<file path="src/rtl/rdma_rc_pkg.sv">
// ---------------------------------------------------------------------------
// rdma_rc_pkg
//
// Definitions shared by the RDMA RC transmit PDU builder and the receive-side
// PDU parser. Both ends of the link must agree on these encodings.
//
// Contents:
//   - QP state encodings, matching the QP FSM.
//   - Opcode class boundaries (data, control, reserved).
//   - Header field offsets and a packed header type whose field order is the
//     on-wire bit order of the 64-bit header beat.
//   - Transmit FSM state type.
// ---------------------------------------------------------------------------
package rdma_rc_pkg;

  // Encodings driven by the QP state machine. Codes not listed here are
  // never produced by that FSM, and every checker treats them as
  // "not allowed to transmit".
  typedef enum logic [2:0] {
    QP_RESET = 3'b000,
    QP_INIT  = 3'b001,
    QP_RTR   = 3'b010,
    QP_RTS   = 3'b011,
    QP_ERROR = 3'b111
  } qp_state_e;

  localparam int OPCODE_W = 8;
  localparam int QPN_W    = 16;
  localparam int PSN_W    = 24;
  localparam int LEN_W    = 8;
  localparam int HDR_W    = 64;

  // Opcode classes. Data opcodes may only go out once the QP is in RTS.
  // Control opcodes are used for connection bring-up and are only sent in
  // RTR. The upper half of the opcode space is reserved.
  localparam logic [OPCODE_W-1:0] OPC_DATA_MAX = 8'h1F;
  localparam logic [OPCODE_W-1:0] OPC_CTRL_MIN = 8'h20;
  localparam logic [OPCODE_W-1:0] OPC_CTRL_MAX = 8'h7F;
  localparam logic [OPCODE_W-1:0] OPC_RSVD_MIN = 8'h80;

  // Bit offsets of the header fields inside the header beat. The parser
  // slices the header with these, so they must not drift from the struct
  // below.
  localparam int HDR_OPCODE_LSB = 56;
  localparam int HDR_RSVD_LSB   = 48;
  localparam int HDR_QPN_LSB    = 32;
  localparam int HDR_PSN_LSB    = 8;
  localparam int HDR_LEN_LSB    = 0;

  // Header beat, MSB first: opcode, reserved zero byte, remote QPN, PSN,
  // payload beat count.
  typedef struct packed {
    logic [OPCODE_W-1:0] opcode;
    logic [7:0]          rsvd;
    logic [QPN_W-1:0]    qpn;
    logic [PSN_W-1:0]    psn;
    logic [LEN_W-1:0]    len;
  } pdu_hdr_t;

  // Transmit sequencing: waiting for a request, presenting the header,
  // passing payload through.
  typedef enum logic [1:0] {
    TX_IDLE = 2'd0,
    TX_HDR  = 2'd1,
    TX_PAY  = 2'd2
  } tx_state_e;

  // Assembles a header beat. The reserved byte is always driven to zero so
  // the receiver can treat a non-zero value as corruption.
  function automatic pdu_hdr_t pack_header(
    input logic [OPCODE_W-1:0] opcode,
    input logic [QPN_W-1:0]    qpn,
    input logic [PSN_W-1:0]    psn,
    input logic [LEN_W-1:0]    len
  );
    pdu_hdr_t h;
    h.opcode = opcode;
    h.rsvd   = 8'h00;
    h.qpn    = qpn;
    h.psn    = psn;
    h.len    = len;
    return h;
  endfunction

endpackage

</file>
<file path="src/rtl/rdma_rc_opcode_check.sv">
// ---------------------------------------------------------------------------
// rdma_rc_opcode_check
//
// Purely combinational legality check of an opcode against the QP state. The
// transmit builder uses it to reject send requests, and the receive path uses
// the same module to drop PDUs that arrive in the wrong state.
//
// Ports:
//   qp_state  in   3  current QP state (rdma_rc_pkg::qp_state_e encoding)
//   opcode    in   8  opcode under test
//   legal     out  1  opcode may be sent/received in this QP state
// ---------------------------------------------------------------------------
module rdma_rc_opcode_check
  import rdma_rc_pkg::*;
(
  input  logic [2:0]          qp_state,
  input  logic [OPCODE_W-1:0] opcode,
  output logic                legal
);

  logic is_data;
  logic is_ctrl;
  logic is_rsvd;

  // Classify the opcode. Data opcodes start at zero, so only their upper
  // bound needs a compare.
  always_comb begin
    is_data = (opcode <= OPC_DATA_MAX);
    is_ctrl = (opcode >= OPC_CTRL_MIN) && (opcode <= OPC_CTRL_MAX);
    is_rsvd = (opcode >= OPC_RSVD_MIN);
  end

  // Data traffic is only allowed in RTS and control traffic only in RTR.
  // Every other state, including unused encodings, rejects everything.
  // Reserved opcodes are rejected explicitly so the rule still holds if the
  // class boundaries are ever widened.
  always_comb begin
    legal = 1'b0;
    if (!is_rsvd) begin
      if (qp_state == QP_RTS) begin
        legal = is_data;
      end else if (qp_state == QP_RTR) begin
        legal = is_ctrl;
      end
    end
  end

endmodule

</file>
<file path="src/rtl/rdma_rc_pdu_builder.sv">
// ---------------------------------------------------------------------------
// rdma_rc_pdu_builder
//
// Transmit-side PDU assembler for the RDMA RC datapath. It accepts a send
// request from the QP scheduler and rejects it if the opcode is not allowed in
// the current QP state. An accepted request is stamped with the remote QPN and
// the next PSN. The block then streams one registered header beat followed by
// req_len payload beats. Payload beats pass through combinationally from the
// payload source to the physical layer.
//
// Ports:
//   clk, rst_n                  clock, asynchronous active-low reset
//   qp_state     in   3         QP state, sampled only when a request is accepted
//   remote_qpn   in   QPN       destination QPN, sampled only at accept
//   psn_load     in   1         load the PSN counter from psn_init (idle only)
//   psn_init     in   PSN       PSN load value
//   req_valid    in   1         send request valid
//   req_ready    out  1         request accepted when req_valid and req_ready
//   req_opcode   in   OPCODE    requested opcode
//   req_len      in   LEN       payload beats after the header
//   pay_data     in   DATA      payload beat
//   pay_valid    in   1         payload beat valid
//   pay_ready    out  1         payload beat consumed
//   pdu_data     out  DATA      PDU beat toward the physical layer
//   pdu_valid    out  1         PDU beat valid
//   pdu_ready    in   1         downstream accepts the beat
//   pdu_last     out  1         final beat of the PDU
//   req_err      out  1         one-cycle pulse after a rejected request
//   tx_done      out  1         one-cycle pulse after the last beat was sent
//   next_psn     out  PSN       PSN that the next PDU will carry
// ---------------------------------------------------------------------------
module rdma_rc_pdu_builder
  import rdma_rc_pkg::*;
#(
  parameter int QPN_WIDTH    = 16,
  parameter int PSN_WIDTH    = 24,
  parameter int OPCODE_WIDTH = 8,
  parameter int DATA_WIDTH   = 64,
  parameter int LEN_WIDTH    = 8
) (
  input  logic                    clk,
  input  logic                    rst_n,
  input  logic [2:0]              qp_state,
  input  logic [QPN_WIDTH-1:0]    remote_qpn,
  input  logic                    psn_load,
  input  logic [PSN_WIDTH-1:0]    psn_init,
  input  logic                    req_valid,
  output logic                    req_ready,
  input  logic [OPCODE_WIDTH-1:0] req_opcode,
  input  logic [LEN_WIDTH-1:0]    req_len,
  input  logic [DATA_WIDTH-1:0]   pay_data,
  input  logic                    pay_valid,
  output logic                    pay_ready,
  output logic [DATA_WIDTH-1:0]   pdu_data,
  output logic                    pdu_valid,
  input  logic                    pdu_ready,
  output logic                    pdu_last,
  output logic                    req_err,
  output logic                    tx_done,
  output logic [PSN_WIDTH-1:0]    next_psn
);

  tx_state_e             state_q, state_d;
  pdu_hdr_t              hdr_q, hdr_d;
  logic [LEN_WIDTH-1:0]  cnt_q, cnt_d;
  logic [PSN_WIDTH-1:0]  psn_q, psn_d;
  logic                  req_err_q, req_err_d;
  logic                  tx_done_q, tx_done_d;
  logic                  alive_q;
  logic                  req_legal;
  logic                  final_beat;

  // The same checker the receive path uses, so both directions always agree
  // on which opcodes are allowed in which QP state.
  rdma_rc_opcode_check u_opcode_check (
    .qp_state (qp_state),
    .opcode   (req_opcode),
    .legal    (req_legal)
  );

  // State and datapath registers. alive_q is low throughout reset and for
  // the first edge after release. It keeps req_ready low while in reset
  // without feeding rst_n into the datapath logic.
  always_ff @(posedge clk or negedge rst_n) begin
    if (!rst_n) begin
      state_q   <= TX_IDLE;
      hdr_q     <= '0;
      cnt_q     <= '0;
      psn_q     <= '0;
      req_err_q <= 1'b0;
      tx_done_q <= 1'b0;
      alive_q   <= 1'b0;
    end else begin
      state_q   <= state_d;
      hdr_q     <= hdr_d;
      cnt_q     <= cnt_d;
      psn_q     <= psn_d;
      req_err_q <= req_err_d;
      tx_done_q <= tx_done_d;
      alive_q   <= 1'b1;
    end
  end

  // Next-state and output decode.
  //
  // IDLE: a PSN load takes priority and closes the request port for that
  // cycle. A request is accepted only when no load is pending. The header is
  // built from the current PSN counter, so the counter only needs to move
  // once the PDU has actually left.
  //
  // HDR: the registered header is held until downstream takes it. A
  // zero-length PDU ends here.
  //
  // PAY: payload is a straight combinational pass-through, so stalls on
  // either side propagate immediately. The counter tracks the beats still
  // owed, and pdu_last is raised when one beat remains.
  //
  // Completion from either state advances the PSN, which wraps naturally at
  // the counter width, and raises tx_done for one cycle.
  always_comb begin
    state_d    = state_q;
    hdr_d      = hdr_q;
    cnt_d      = cnt_q;
    psn_d      = psn_q;
    req_err_d  = 1'b0;
    tx_done_d  = 1'b0;
    final_beat = 1'b0;
    req_ready  = 1'b0;
    pay_ready  = 1'b0;
    pdu_valid  = 1'b0;
    pdu_last   = 1'b0;
    pdu_data   = '0;

    case (state_q)
      TX_IDLE: begin
        req_ready = alive_q && !psn_load;
        if (psn_load) begin
          psn_d = psn_init;
        end else if (req_valid && alive_q) begin
          if (req_legal) begin
            hdr_d   = pack_header(req_opcode, remote_qpn, psn_q, req_len);
            state_d = TX_HDR;
          end else begin
            req_err_d = 1'b1;
          end
        end
      end

      TX_HDR: begin
        pdu_valid = 1'b1;
        pdu_data  = DATA_WIDTH'(hdr_q);
        pdu_last  = (hdr_q.len == '0);
        if (pdu_ready) begin
          if (hdr_q.len == '0) begin
            state_d    = TX_IDLE;
            final_beat = 1'b1;
          end else begin
            state_d = TX_PAY;
            cnt_d   = hdr_q.len;
          end
        end
      end

      TX_PAY: begin
        pdu_valid = pay_valid;
        pdu_data  = pay_data;
        pay_ready = pdu_ready;
        pdu_last  = (cnt_q == LEN_WIDTH'(1));
        if (pay_valid && pdu_ready) begin
          cnt_d = cnt_q - LEN_WIDTH'(1);
          if (cnt_q == LEN_WIDTH'(1)) begin
            state_d    = TX_IDLE;
            final_beat = 1'b1;
          end
        end
      end

      default: begin
        state_d = TX_IDLE;
      end
    endcase

    if (final_beat) begin
      psn_d     = psn_q + PSN_WIDTH'(1);
      tx_done_d = 1'b1;
    end
  end

  // Status outputs come straight from their registers, so both pulses land
  // in the cycle after the event that caused them.
  always_comb begin
    req_err  = req_err_q;
    tx_done  = tx_done_q;
    next_psn = psn_q;
  end

endmodule

</file>
<file path="config.mk">
export PLATFORM = ihp-sg13g2
export DESIGN_NAME = rdma_rc_pdu_builder
export DESIGN_NICKNAME = d
export VERILOG_FILES = /design/src/rtl/rdma_rc_pkg.sv /design/src/rtl/rdma_rc_opcode_check.sv /design/src/rtl/rdma_rc_pdu_builder.sv
export SDC_FILE = /design/constraint.sdc
export NUM_CORES = 1
export LEC_CHECK = 0
export BUFFER_PORTS_ARGS = -buffer_cell sg13g2_buf_2
export CAP_MARGIN = 10
export CORE_MARGIN = 25
export CORE_UTILIZATION = 50
export CTS_CLUSTER_DIAMETER = 60
export DETAILED_ROUTE_END_ITERATION = 8
export GPL_TIMING_DRIVEN = 1
export PLACE_DENSITY_LB_ADDON = 0.3
export REMOVE_ABC_BUFFERS = 1
export SLEW_MARGIN = 0
export SYNTH_ARGS = -nofsm -noshare
export SYNTH_HDL_FRONTEND = slang
export SYNTH_HIERARCHICAL = 1
export SYNTH_SLANG_ARGS = --single-unit
</file>
<file path="constraint.sdc">
create_clock -name clk -period 1.6 [get_ports clk]
set_input_delay 0.24 -clock clk [delete_from_list [all_inputs] [get_ports clk]]
set_output_delay 0.24 -clock clk [all_outputs]
set_load 0.01 [all_outputs]
</file>
### After elaboration in Yosys (flattened, before gate mapping)

Index checks and enable logic that the tools add are counted.

| operators by class | value |
|---|---|
| eq/ne operators | 12 |
| mux-type cells | 33 |
| add/subtract/negate cells | 2 |
| order comparisons | 4 |
| bitwise gates (word level) | 1 |
| reduce and logical (&&, ||, !) cells | 14 |

Operator list:

| operator | number |
|---|---|
| case mux 64 bit (2 select lines) | 1 |
| 2-to-1 mux 24 bit | 3 |
| adder 24 x 1 -> 24 bit, second input constant | 1 |
| 2-to-1 mux 8 bit | 3 |
| case mux 8 bit (2 select lines) | 1 |
| 2-to-1 mux 1 bit | 14 |
| 2-to-1 mux 2 bit | 7 |
| inequality test 2 bit, second input constant | 7 |
| equality test 8 x 1 -> 1 bit, second input constant | 1 |
| greater-or-equal comparator 8 x 6 -> 1 bit, second input constant | 1 |
| greater-or-equal comparator 8 bit, second input constant | 1 |
| less-or-equal comparator 8 x 5 -> 1 bit, second input constant | 1 |
| less-or-equal comparator 8 x 7 -> 1 bit, second input constant | 1 |
| zero test 8 bit | 1 |
| AND reduction 4 bit | 2 |
| subtractor 8 x 1 -> 8 bit, second input constant | 1 |
| equality test 3 x 2 -> 1 bit, second input constant | 2 |
| case mux 1 bit (2 select lines) | 3 |
| case mux 2 bit (3 select lines) | 1 |
| AND reduction 6 bit | 1 |
| nonzero test 2 bit | 3 |
| logical AND 1 bit | 4 |
| equality test 2 x 1 -> 1 bit, second input constant | 1 |
| equality test 2 bit, second input constant | 1 |
| other kinds (4) | 4 |

| storage, ports and cells | value |
|---|---|
| output and inout port bits | 94 |
| register bits after elaboration | 93 |
| word-level logic and storage cells | 76 |
| input bits | 129 |

### Logic depth before layout (Yosys ltp)

Gate-level depths: netlist of the first run.

| depth | value |
|---|---|
| depth after elaboration | 9 |
| gate-level depth with buffers | 10 |
| mapped depth without buffers | 7 |

### Modules after synthesis

The synthesis of the first run kept the hierarchy.

Modules (own cells, without submodules):

| module | times used | cells an instance | area an instance (sq um) |
|---|---|---|---|
| rdma_rc_pdu_builder | 1 | 525 | 8,907.9 |
| rdma_rc_opcode_check | 1 | 4 | 43.5 |

### Worst setup path before layout of the first run

No wires, ideal clock.

| timing | value |
|---|---|
| path kind | flip-flop to flip-flop |
| start point | register psn_q[0] (netlist: next_psn[0]) |
| end point | register psn_q[21] (netlist: next_psn[21]) |
| buffers on the path | 2 |
| cell stages (with the launch flop) | 9 |
| arrival | 1.062 ns |
| slack | 0.401 ns |
| required time | 1.462 ns |
| clock period less this slack | 1.199 ns |
| cell sequence | dfrbpq_1 buf_8 nand3_1 or3_1 buf_4 nand2b_2 nor2_2 nand2_1 a221oi_1 |

| on the way | value |
|---|---|
| cells in the longest elaborated chain, start to end | 2 |

RTL lines:

| item | line | text |
|---|---|---|
| start, declared | rdma_rc_pdu_builder.sv:66 | `logic [PSN_WIDTH-1:0] psn_q, psn_d;` |
| start signal, assigned | rdma_rc_pdu_builder.sv:97 | `psn_q <= psn_d;` |
| adder 24 x 1 -> 24 bit | rdma_rc_pdu_builder.sv:184 | `psn_d = psn_q + PSN_WIDTH'(1);` |
| 2-to-1 mux 24 bit | rdma_rc_pdu_builder.sv:183 | `if (final_beat) begin` |

Every way passes these cells.
A chain may end at the register's enable or synchronous reset.

### Worst setup path in the final report of the first run

| timing | value |
|---|---|
| start point | register state_q[1] |
| end point | output port pdu_data[3] |

| on the way | value |
|---|---|
| cells in the longest elaborated chain, start to end | 2 |
| elaborated cells on any way between the ends | 3 |
| those cells by class | 2 x eq/ne; 1 x mux |

RTL lines:

| item | line | text |
|---|---|---|
| start, declared | rdma_rc_pdu_builder.sv:63 | `tx_state_e state_q, state_d;` |
| start signal, assigned | rdma_rc_pdu_builder.sv:94 | `state_q <= state_d;` |
| equality test 2 bit / equality test 2 x 1 -> 1 bit (equally long branches) | rdma_rc_pdu_builder.sv:134 | `case (state_q)` |
| case mux 64 bit (2 select lines) * | rdma_rc_pdu_builder.sv:134 |  |
| end, declared | rdma_rc_pdu_builder.sv:54 | `output logic [DATA_WIDTH-1:0] pdu_data,` |

Every way passes the cells marked *; elsewhere a longest branch is shown, timed or not.

==> results of run 1 <==
==> synth_stat cells <==
master / instances / area share (%)
and3_1: 3 / 0.43
and4_1: 3 / 0.49
or2_2: 1 / 0.12
inv_1: 81 / 4.9
nand3b_1: 2 / 0.28
buf_8: 3 / 0.79
nand3_1: 13 / 1.3
nand2b_1: 4 / 0.41
buf_2: 11 / 1.1
a221oi_1: 19 / 3.1
nor3_2: 1 / 0.18
o21ai_1: 30 / 3.0
nor2b_1: 5 / 0.51
or3_1: 2 / 0.28
nor4_1: 5 / 0.61
dfrbpq_1: 93 / 51
inv_4: 1 / 0.12
a21oi_1: 11 / 1.1
nand2b_2: 1 / 0.16
nor3_1: 6 / 0.61
nor4_2: 1 / 0.24
mux2_2: 1 / 0.22
nor2_2: 3 / 0.36
and2_1: 23 / 2.3
nor2_1: 25 / 2.0
a21o_1: 4 / 0.57
buf_4: 3 / 0.49
tiehi: 1 / 0.081
mux2_1: 51 / 10
nand4_1: 4 / 0.49
buf_1: 19 / 1.5
xnor2_1: 1 / 0.16
nand2_1: 30 / 2.4
a22oi_1: 68 / 8.2
==> sequential cells by signal, indices dropped and copies added, names as in the netlist <==
signal	count
state_q	2
cnt_q	8
next_psn	24
tx_done	1
req_err	1
hdr_q	56
alive_q	1
==> metal layers <==
metal	vias to the layer above	track usage, %
Metal5	-	0
Metal1	2469	-
Metal3	118	15.52
Metal4	0	0.08000
Metal2	2248	23.87
==> cell usage in the layout (no fill, tap or decap), types with 11 or more instances in the layout <==
cell type / instances
nand2_1: 30
a21oi_1: 11
a22oi_1: 68
dfrbpq_1: 92
buf_2: 237
nand3_1: 13
a221oi_1: 19
o21ai_1: 30
buf_1: 47
inv_1: 84
mux2_1: 51
buf_8: 17
nor2_1: 25
and2_1: 23
==> logic make-up after synthesis <==
family	Yosys count	synth area share (%)
AO/OA/AOI/OAI	132	16.04
AND/OR/NAND/NOR	132	13.28
buffers and inverters	118	8.979
flip-flops	93	50.90
multiplexers	52	10.56
XOR/XNOR	1	0.1622
other	1	0.08108
==> cell type report <==
cell class / instances / area [sq um] / share of cell area [%]
inverters: 82 / 451.8 / 3.874
flip-flops and latches: 93 / 4558 / 39.09
clock buffers: 17 / 391.9 / 3.361
tie cells: 1 / 7.258 / 0.06224
clock inverters: 3 / 16.33 / 0.1400
multi-input cells: 317 / 3605 / 30.92
repair buffers: 293 / 2631 / 22.56
==> power groups by stage <==
stage / registers (mW) / logic (mW) / clock network (mW)
floorplan: 3.97 / 0.641 / 0
global placement: 4.01 / 1.21 / 0
detailed placement: 4.03 / 1.26 / 0
CTS: 4.00 / 1.28 / 1.36
global route: 4.05 / 1.42 / 1.44
finish: 4.00 / 1.29 / 1.33
==> worst min-delay path, stage by stage <==
cell,delay (ps)
buf_2,60
nand2_1,30
nor2_1,30
==> worst paths after layout <==
path | from | slack [ps] | end
min reg2reg | hdr_q[28] | 290 | hdr_q[28]
max in group asynchronous | rst_n | 950 | cnt_q[2]
max | state_q[1] | 80 | pdu_data[3]
min in group asynchronous | rst_n | 160 | hdr_q[16]
max reg2reg | hdr_q[3] | 140 | next_psn[19]
min | req_valid | 70 | req_err
==> repair_timing <==
| item | 4_1_cts | 5_1_grt |
|---|---|---|
| setup endpoints to repair | 58 | 73 |
| pin swaps | 0 | 1 |
| hold buffers | 0 | 0 |
| resized for setup | 11 | 16 |
==> metrics by stage <==
stage	utilization, %	hold slack, ps	setup TNS [ps]	instance area (sq um)	setup slack [ps]
2_1_floorplan	-	263.6	-154840	8602	-1361
3_3_place_gp	63.46	276.0	0	11160	222.2
3_5_place_dp	63.46	283.4	0	11160	121.8
4_1_cts	65.92	51.84	0	11600	4.806
5_1_grt	66.29	44.69	-17.36	11660	-8.221
6_report	66.29	66.22	0	11660	84.41
==> out/results.ini, run 1 <==
[status]
status = complete, but fails checks
violations = fanout limit

[routing]
top_layer = Metal4
wl_metal2_microns = 12880
drt-initial-drc-count = 262
drtPass1Iterations = 4
drc = 0
vias = 4835
ant_nets = 0
wl_per_cell_microns = 30.82
wl_microns = 24840
wl_metal4_microns = 604
viasPerCell = 5.999
route.metal3.wl_microns = 11360

[placement]
port_buffers = 222
gp_congestion = 0.6191
hpwlAfterDp_microns = 20610
dp.cells = 786

[grt]
antenna_found_initial = 0
grt-ovfl-total = 0
grt_max_degree = 17
grt_pass1_vias = 4992
grt_first_pass_wirelength_microns = 36300
gr-usage-all-layers_pct = 9.636

[power_and_ir_drop]
total_power_mw = 6.619
p_comb_share_pct = 19.4
p_leak_nw = 452.1
power_frac_clock_pct = 20.0
power.internal_mw = 5.107
ir_worst_vdd_mv = 5.072
powerDensity_nw_per_um2 = 567.6
swShare_pct = 22.83
p_switching_mw = 1.511
seqPwrFrac_pct = 60.5

[die]
initial_core_util_pct = 50.90
tapCellCount = 0
die_height_microns = 183.8
boundaryPins = 223
die-area_sq_um = 33790
row_count = 35
die_width_microns = 183.8
coreArea_sq_um = 17590

[setup_path]
worstPathCellList = nor2b_2, buf_4, buf_2, buf_2, a22oi_1, inv_1, buf_2
critPathArrivalTime_ps = 1280
slowest_stage = dfrbpq_2
worst_setup_path_start_kind = register
path_depth = 7
worstPathRequired_ps = 1360
crit_buf_inv = 5
setup.worst_path.class = reg -> out
r2r_cells = 8
endpoint_kind = primary output
cp_max_fo = 6
cp_common_cell = buf_2
critical-path-top-delay-family = buffers and inverters
critPathMaxStageDelay_ps = 210

[clock_network]
cts_tree = done
clk_path_buf_depth = 2
cts.clk_slew.worst_paths_ps = 40
cts-htree-levels = 4
clk_latency_ps = 330
clock_sinks = 93
cts_setup_buffers = 0
numCtsBuffers = 17
root_buffer = buf_4

[layout]
fillers = 862
drive_gt1_share_pct = 34.24
antenna_cells = 0
fin_cells = 806
area_growth_pct = 30.23
nets = 934

[timing]
drv_fanout = 1
fmax_mhz = 659.8
rsz0062_at_grt = true
period_minus_slack_ps = 1516
setup_viol = 0
slew_headroom_pct = 84.18
worst_pin_slew_ps = 396.7
drv_slew = 0
skew_ps = 5.492
hold_viol = 0
finalCritPeriodShare_pct = 94.72

[synthesis]
syn_avg_cell_area_sq_um = 16.93
netlist_area_sq_um = 8954
netlist_instances = 529
synth_warnings = 4
synth_sequential_area_ratio_pct = 50.90
yosysUniqueCellTypes = 34
ys_ff_latch = 93

[run]
maxCapViolations = 0

[worst_hold_path]
hold_path.class = in -> reg
hold_depth = 3

No activity file was read; power rests on OpenSTA's default activity.
==> run 2, diff against run 1 <==
--- a/config.mk
+++ b/config.mk
@@ -9,11 +9,10 @@
 export CAP_MARGIN = 10
 export CORE_MARGIN = 25
 export CORE_UTILIZATION = 50
-export CTS_CLUSTER_DIAMETER = 60
+export CTS_CLUSTER_DIAMETER = 40
 export DETAILED_ROUTE_END_ITERATION = 8
 export GPL_TIMING_DRIVEN = 1
 export PLACE_DENSITY_LB_ADDON = 0.3
-export REMOVE_ABC_BUFFERS = 1
 export SLEW_MARGIN = 0
 export SYNTH_ARGS = -nofsm -noshare
 export SYNTH_HDL_FRONTEND = slang
==> run 2 against run 1 <==
  * Clock skew decreased by 1.4 ps
  * Highest routed layer is now Metal5
  * The run still ends with fanout limit unresolved
  * Wire length down 2.6%
  * Setup slack improved by 33 ps
  * Final area fell by 0.45%
  * Largest cell class unchanged
  * Combinational power down 4%
==> out/results.ini, run 2 (same netlist as run 1, synthesis figures left out) <==
[clock_network]
cts.clk_slew.worst_paths_ps = 40  ; about the same
cts-htree-levels = 4  ; unchanged
clk_latency_ps = 330  ; about the same
root_buffer = buf_4
numCtsBuffers = 17  ; unchanged
hold_buffers = 0  ; unchanged
clk_path_buf_depth = 2  ; unchanged
cts_tree = done
clock_sinks = 93  ; unchanged

[power_and_ir_drop]
swShare_pct = 22.83  ; about the same
power.internal_mw = 5.084  ; -0.46%
seqPwrFrac_pct = 60.9  ; +0.4 points
ir_worst_vdd_mv = 10.01  ; +97%
p_comb_share_pct = 18.9  ; -0.5 points
p_switching_mw = 1.504  ; -0.46%
total_power_mw = 6.589  ; -0.46%
power_frac_clock_pct = 20.3  ; +0.3 points
p_leak_nw = 448.4  ; -0.81%
powerDensity_nw_per_um2 = 567.6  ; about the same

[timing]
drv_fanout = 1  ; unchanged
skew_ps = 4.089  ; -1.403 ps
drv_slew = 0  ; unchanged
setup_viol = 0  ; unchanged
slew_headroom_pct = 84.27  ; +0.095 points
period_minus_slack_ps = 1483  ; -32.88 ps
hold_viol = 0  ; unchanged
rsz0062_at_grt = false
fin_setup_tns_ps = 0  ; unchanged
finalCritPeriodShare_pct = 92.67  ; -2.1 points
worst_pin_slew_ps = 394.3  ; -2.375 ps
fmax_mhz = 674.4  ; +2.2%

[setup_path]
critical-path-top-delay-family = buffers and inverters
endpoint_kind = primary output
cp_max_fo = 8  ; +2
worstPathCellList = nor2b_2, buf_4, buf_2, buf_4, a22oi_1, inv_1, buf_2
setup.worst_path.class = reg -> out
regToRegStartpoint = cnt_q[1]
worstPathRequired_ps = 1360  ; about the same
crit_start = state_q[0]
crit_buf_inv = 5  ; unchanged
worst_setup_path_start_kind = register
critPathMaxStageDelay_ps = 210  ; about the same
critPathArrivalTime_ps = 1240  ; -40 ps
slowest_stage = dfrbpq_2

[die]
die-area_sq_um = 33790  ; unchanged
initial_core_util_pct = 50.90  ; unchanged
row_count = 35  ; unchanged
boundaryPins = 223  ; unchanged
die_width_microns = 183.8  ; unchanged
coreArea_sq_um = 17590  ; unchanged
tapCellCount = 0  ; unchanged
die_height_microns = 183.8  ; unchanged

[placement]
hpwlAfterDp_microns = 20200  ; -2.0%
port_buffers = 222  ; unchanged
gp_congestion = 0.6347  ; +2.5%

[routing]
wl_per_cell_microns = 30.09  ; -2.4%
drc = 0  ; unchanged
drtPass1Iterations = 4  ; unchanged
ant_nets = 0  ; unchanged
viasPerCell = 5.908  ; -1.5%
drt-initial-drc-count = 250  ; -4.6%
wl_microns = 24190  ; -2.6%
vias = 4750  ; -1.8%

[layout]
area_growth_pct = 29.65
final_util_pct = 65.99  ; -0.30 points
nets = 932  ; -0.21%
regMostFlops = hdr_q
antenna_cells = 0  ; unchanged
final_common_cell = buf_2
largest_reg_flops = 56  ; unchanged
fillers = 891  ; +3.4%
mostFrequentLayoutCells = 237 x buf_2, 92 x dfrbpq_1, 84 x inv_1
drive_gt1_share_pct = 33.83  ; -0.41 points

[status]
violations = fanout limit
status = complete, but fails checks

[grt]
gr-usage-all-layers_pct = 9.496  ; -0.14 points
grt_pass1_vias = 5115  ; +2.5%
grt_first_pass_wirelength_microns = 36060  ; -0.66%
grt_max_degree = 17  ; unchanged
antenna_found_initial = 0  ; unchanged
grt-ovfl-total = 0  ; unchanged

[worst_hold_path]
hold_path_startpoint = req_valid
hold_path.class = in -> reg

[synthesis]
syn-num-nets = 658

[run]
maxCapViolations = 0  ; unchanged

run 2: cell types whose count changed in the layout (fill, tap and decap cells not counted):
cell | before | now
buf_4 | 9 | 6
buf_1 | 47 | 49
buf_8 | 17 | 16
run 2: final cells by class:
type / count / area (sq um) / share of cell area (%)
clock inverter: 3 / 16.33 / 0.1407
multi-input combinational: 317 / 3605 / 31.06
inverter: 82 / 451.8 / 3.892
clock buffer: 17 / 391.9 / 3.376
timing repair buffer: 291 / 2578 / 22.21
sequential: 93 / 4558 / 39.26
tie: 1 / 7.258 / 0.06252
run 2: tightest hold or removal path, stage by stage:
cell     delay, ps
buf_2           70
nand2_1         30
nor2_1          30
run 2: per-layer routing:
| layer | track usage (%) | share of wire [%] | vias up | wire [microns] |
|---|---|---|---|---|
| Metal1 | - | - | 2469 | - |
| Metal2 | 21.83 | 48 | 2215 | 11620 |
| Metal3 | 16.66 | 50 | 64 | 12180 |
| Metal4 | 0 | 1.5 | 2 | 359 |
| Metal5 | 0 | 0.11 | - | 27 |
run 2: what timing repair did:
item	CTS	global route
endpoints found under the setup margin	32	62
gates resized for setup	6	11
setup buffers	1	0
run 2: final timing paths:
| path | endpoint | slack [ps] | cells after the start |
|---|---|---|---|
| worst max-delay path | pdu_data[8] | 120 | 7 |
| worst min-delay path | req_err | 70 | 3 |
| worst max register to register | next_psn[7] | 160 | 9 |
| worst min register to register | hdr_q[13] | 300 | 2 |
| max in group asynchronous | hdr_q[22] | 970 | 3 |
| min in group asynchronous | next_psn[13] | 160 | 1 |
run 2: power by group through the flow:
stage	Sequential (mW)	Clock, mW	Combinational (mW)
after global routing	4.05	1.45	1.38
after CTS	4.01	1.36	1.24
final	4.01	1.34	1.24
after floorplan	3.97	0	0.656
after global placement	4.02	0	1.20
after detailed placement	4.04	0	1.23
run 2: per-stage QoR:
step / setup slack (ps) / instances / cell area, sq um / hold slack [ps]
2_1_floorplan: 400.5 / 529 / 8954 / 263.6
3_3_place_gp: 169.2 / 783 / 11140 / 274.6
3_5_place_dp: 160.3 / 783 / 11140 / 283.8
4_1_cts: 14.67 / 804 / 11570 / 52.82
5_1_grt: 10.44 / 804 / 11610 / 42.89
6_report: 117.3 / 804 / 11610 / 65.42
==> run 3, diff against run 2 <==
--- a/config.mk
+++ b/config.mk
@@ -8,7 +8,8 @@
 export BUFFER_PORTS_ARGS = -buffer_cell sg13g2_buf_2
 export CAP_MARGIN = 10
 export CORE_MARGIN = 25
-export CORE_UTILIZATION = 50
+export CORE_UTILIZATION = 51
+export CTS_BUF_LIST = sg13g2_buf_4 sg13g2_buf_8
 export CTS_CLUSTER_DIAMETER = 40
 export DETAILED_ROUTE_END_ITERATION = 8
 export GPL_TIMING_DRIVEN = 1
==> run 3 against run 2 <==
  * The flow still finishes with violations (fanout limit)
  * Setup slack got worse by 4.8 ps
  * Hold slack improved by 2.4 ps
  * Sequential power about the same
==> out/results.ini, run 3 (same netlist as run 1, synthesis figures left out) <==
[placement]
port_buffers = 222  ; unchanged
hpwlAfterDp_microns = 20540  ; +1.7%
gp_congestion = 0.6414  ; +1.1%
dp_slack_ps = 230.3  ; +70.08 ps

[setup_path]
regToRegStartpoint = state_q[0]
path_depth = 6  ; -1
endpoint_kind = primary output
worstSetupEndpoint = pdu_data[63]
setup.worst_path.class = reg -> out
worst_setup_path_start_kind = register
critical-path-top-delay-family = buffers and inverters
worstPathCellList = nor2b_2, buf_4, buf_1, a22oi_1, inv_1, buf_2
worstPathRequired_ps = 1360  ; about the same
slowest_stage = dfrbpq_1
reg2reg_to = next_psn[5]
critPathMaxStageDelay_ps = 220  ; about the same
r2r_cells = 11  ; +2
crit_start = state_q[1]
cp_max_fo = 8  ; unchanged
critPathArrivalTime_ps = 1250  ; about the same
r2r_slack_ps = 150  ; about the same
crit_buf_inv = 4  ; -1

[layout]
final_common_cell = buf_2
mostFrequentLayoutCells = 234 x buf_2, 93 x dfrbpq_1, 84 x inv_1
largest_reg_flops = 56  ; unchanged
final_util_pct = 68.58  ; +2.6 points
drive_gt1_share_pct = 32.96  ; -0.87 points
nets = 938  ; +0.64%
antenna_cells = 0  ; unchanged
area_growth_pct = 29.93
regMostFlops = hdr_q

[power_and_ir_drop]
p_leak_nw = 415.5  ; -7.3%
total_power_mw = 6.600  ; +0.17%
ir_worst_vdd_mv = 8.874  ; -11%
powerDensity_nw_per_um2 = 567.3  ; about the same

[timing]
rsz0062_at_grt = false
hold_viol = 0  ; unchanged
finalCritPeriodShare_pct = 92.97  ; +0.30 points
setup_viol = 0  ; unchanged
drv_slew = 0  ; unchanged
worst_pin_slew_ps = 460.8  ; +66.50 ps
fmax_mhz = 672.3  ; -0.32%
skew_ps = 4.713  ; +0.6238 ps
period_minus_slack_ps = 1488  ; +4.831 ps
fin_setup_tns_ps = 0  ; unchanged
slew_headroom_pct = 81.62  ; -2.7 points
worst_slack_ps = 112.5  ; -4.831 ps
drv_fanout = 1  ; unchanged

[routing]
drt-initial-drc-count = 363  ; +45%
wl_microns = 24550  ; +1.5%
vias = 4897  ; +3.1%
ant_nets = 0  ; unchanged
viasPerCell = 6.046  ; +2.3%
wl_per_cell_microns = 30.31  ; +0.73%
drtPass1Iterations = 4  ; unchanged
drc = 0  ; unchanged

[status]
violations = fanout limit
status = complete, but fails checks

[clock_network]
clk_latency_ps = 340  ; about the same
clk_path_buf_depth = 2  ; unchanged
numCtsBuffers = 17  ; unchanged
hold_buffers = 0  ; unchanged
cts_tree = done
cts-htree-levels = 4  ; unchanged
cts.clk_slew.worst_paths_ps = 40  ; about the same
clock_sinks = 93  ; unchanged
root_buffer = buf_4

[worst_hold_path]
hold_path.class = in -> reg

[grt]
grt_first_pass_wirelength_microns = 36180  ; +0.32%
antenna_found_initial = 0  ; unchanged
grt_pass1_vias = 5020  ; -1.9%
grt-ovfl-total = 0  ; unchanged
gr-usage-all-layers_pct = 9.676  ; +0.18 points
grt_max_degree = 17  ; unchanged

[die]
die_width_microns = 182.5  ; -0.72%
row_count = 34  ; -2.9%
boundaryPins = 223  ; unchanged
die-area_sq_um = 33310  ; -1.4%
coreArea_sq_um = 16960  ; -3.6%
die_height_microns = 182.5  ; -0.72%
tapCellCount = 0  ; unchanged
initial_core_util_pct = 52.78  ; +1.9 points

[synthesis]
syn-num-nets = 658  ; unchanged

[run]
maxCapViolations = 0  ; unchanged

==> run 3: changes by cell type in the layout (fill, tap and decap cells not counted) <==
cell,previous run,this run
nor4_2,2,1
buf_2,237,234
dfrbpq_2,1,0
nor4_1,4,5
buf_1,49,58
dfrbpq_1,92,93
==> run 3: report_power, final <==
group | internal (mW) | switching (mW) | total [mW]
Clock | 0.759 | 0.562 | 1.32
Sequential | 3.73 | 0.284 | 4.01
Combinational | 0.604 | 0.663 | 1.27
==> run 3: stage by stage <==
step	hold WS [ps]	cell area (sq um)	cells
floorplan	263.6	8954	529
global placement	277.3	11150	786
detailed placement	280.8	11150	786
CTS	51.87	11580	806
global route	53.49	11630	810
finish	67.86	11630	810
==> run 3: worst min-delay path by stage <==
stage	startpoint	endpoint	slack, ps	cells past startpoint
finish	req_valid	req_err	70	3
global route	psn_init[22]	next_psn[22]	50	3
CTS	req_valid	req_err	50	3
detailed placement	hdr_q[13]	hdr_q[13]	280	2
global placement	hdr_q[13]	hdr_q[13]	280	2
floorplan	hdr_q[11]	hdr_q[11]	260	2
==> run 3: metal layers <==
| layer | wire length (microns) | global-route usage, % | vias up |
|---|---|---|---|
| Metal1 | - | - | 2487 |
| Metal2 | 11770 | 22.55 | 2291 |
| Metal3 | 12130 | 16.73 | 119 |
| Metal4 | 649 | 0 | 0 |
| Metal5 | 0 | 0 | - |
==> run 3: cell type report <==
class	instances	area, sq um
clock buffers	17	391.9
clock inverters	3	16.33
fillers	789	5331
inverters	82	451.8
multi-input cells	317	3594
flip-flops and latches	93	4556
tie cells	1	7.258
repair buffers	297	2616
==> run 3: timing repair <==
action / in CTS / in global routing
resized for setup: 8 / 9
setup endpoints to repair: 31 / 61
cloned: 0 / 0
endpoints found under the hold margin: 0 / 0
setup buffers: 0 / 4
==> run 3: worst reg2reg max path, stage delays in order (launching register included) <==
cell and delay (ps):
dfrbpq_1 220, nor2b_2 170, buf_1 90, buf_1 80, and2_1 110, a22oi_1 90
buf_4 130, buf_1 120, buf_1 120, nor2_1 70, nor2_1 40, o21ai_1 90
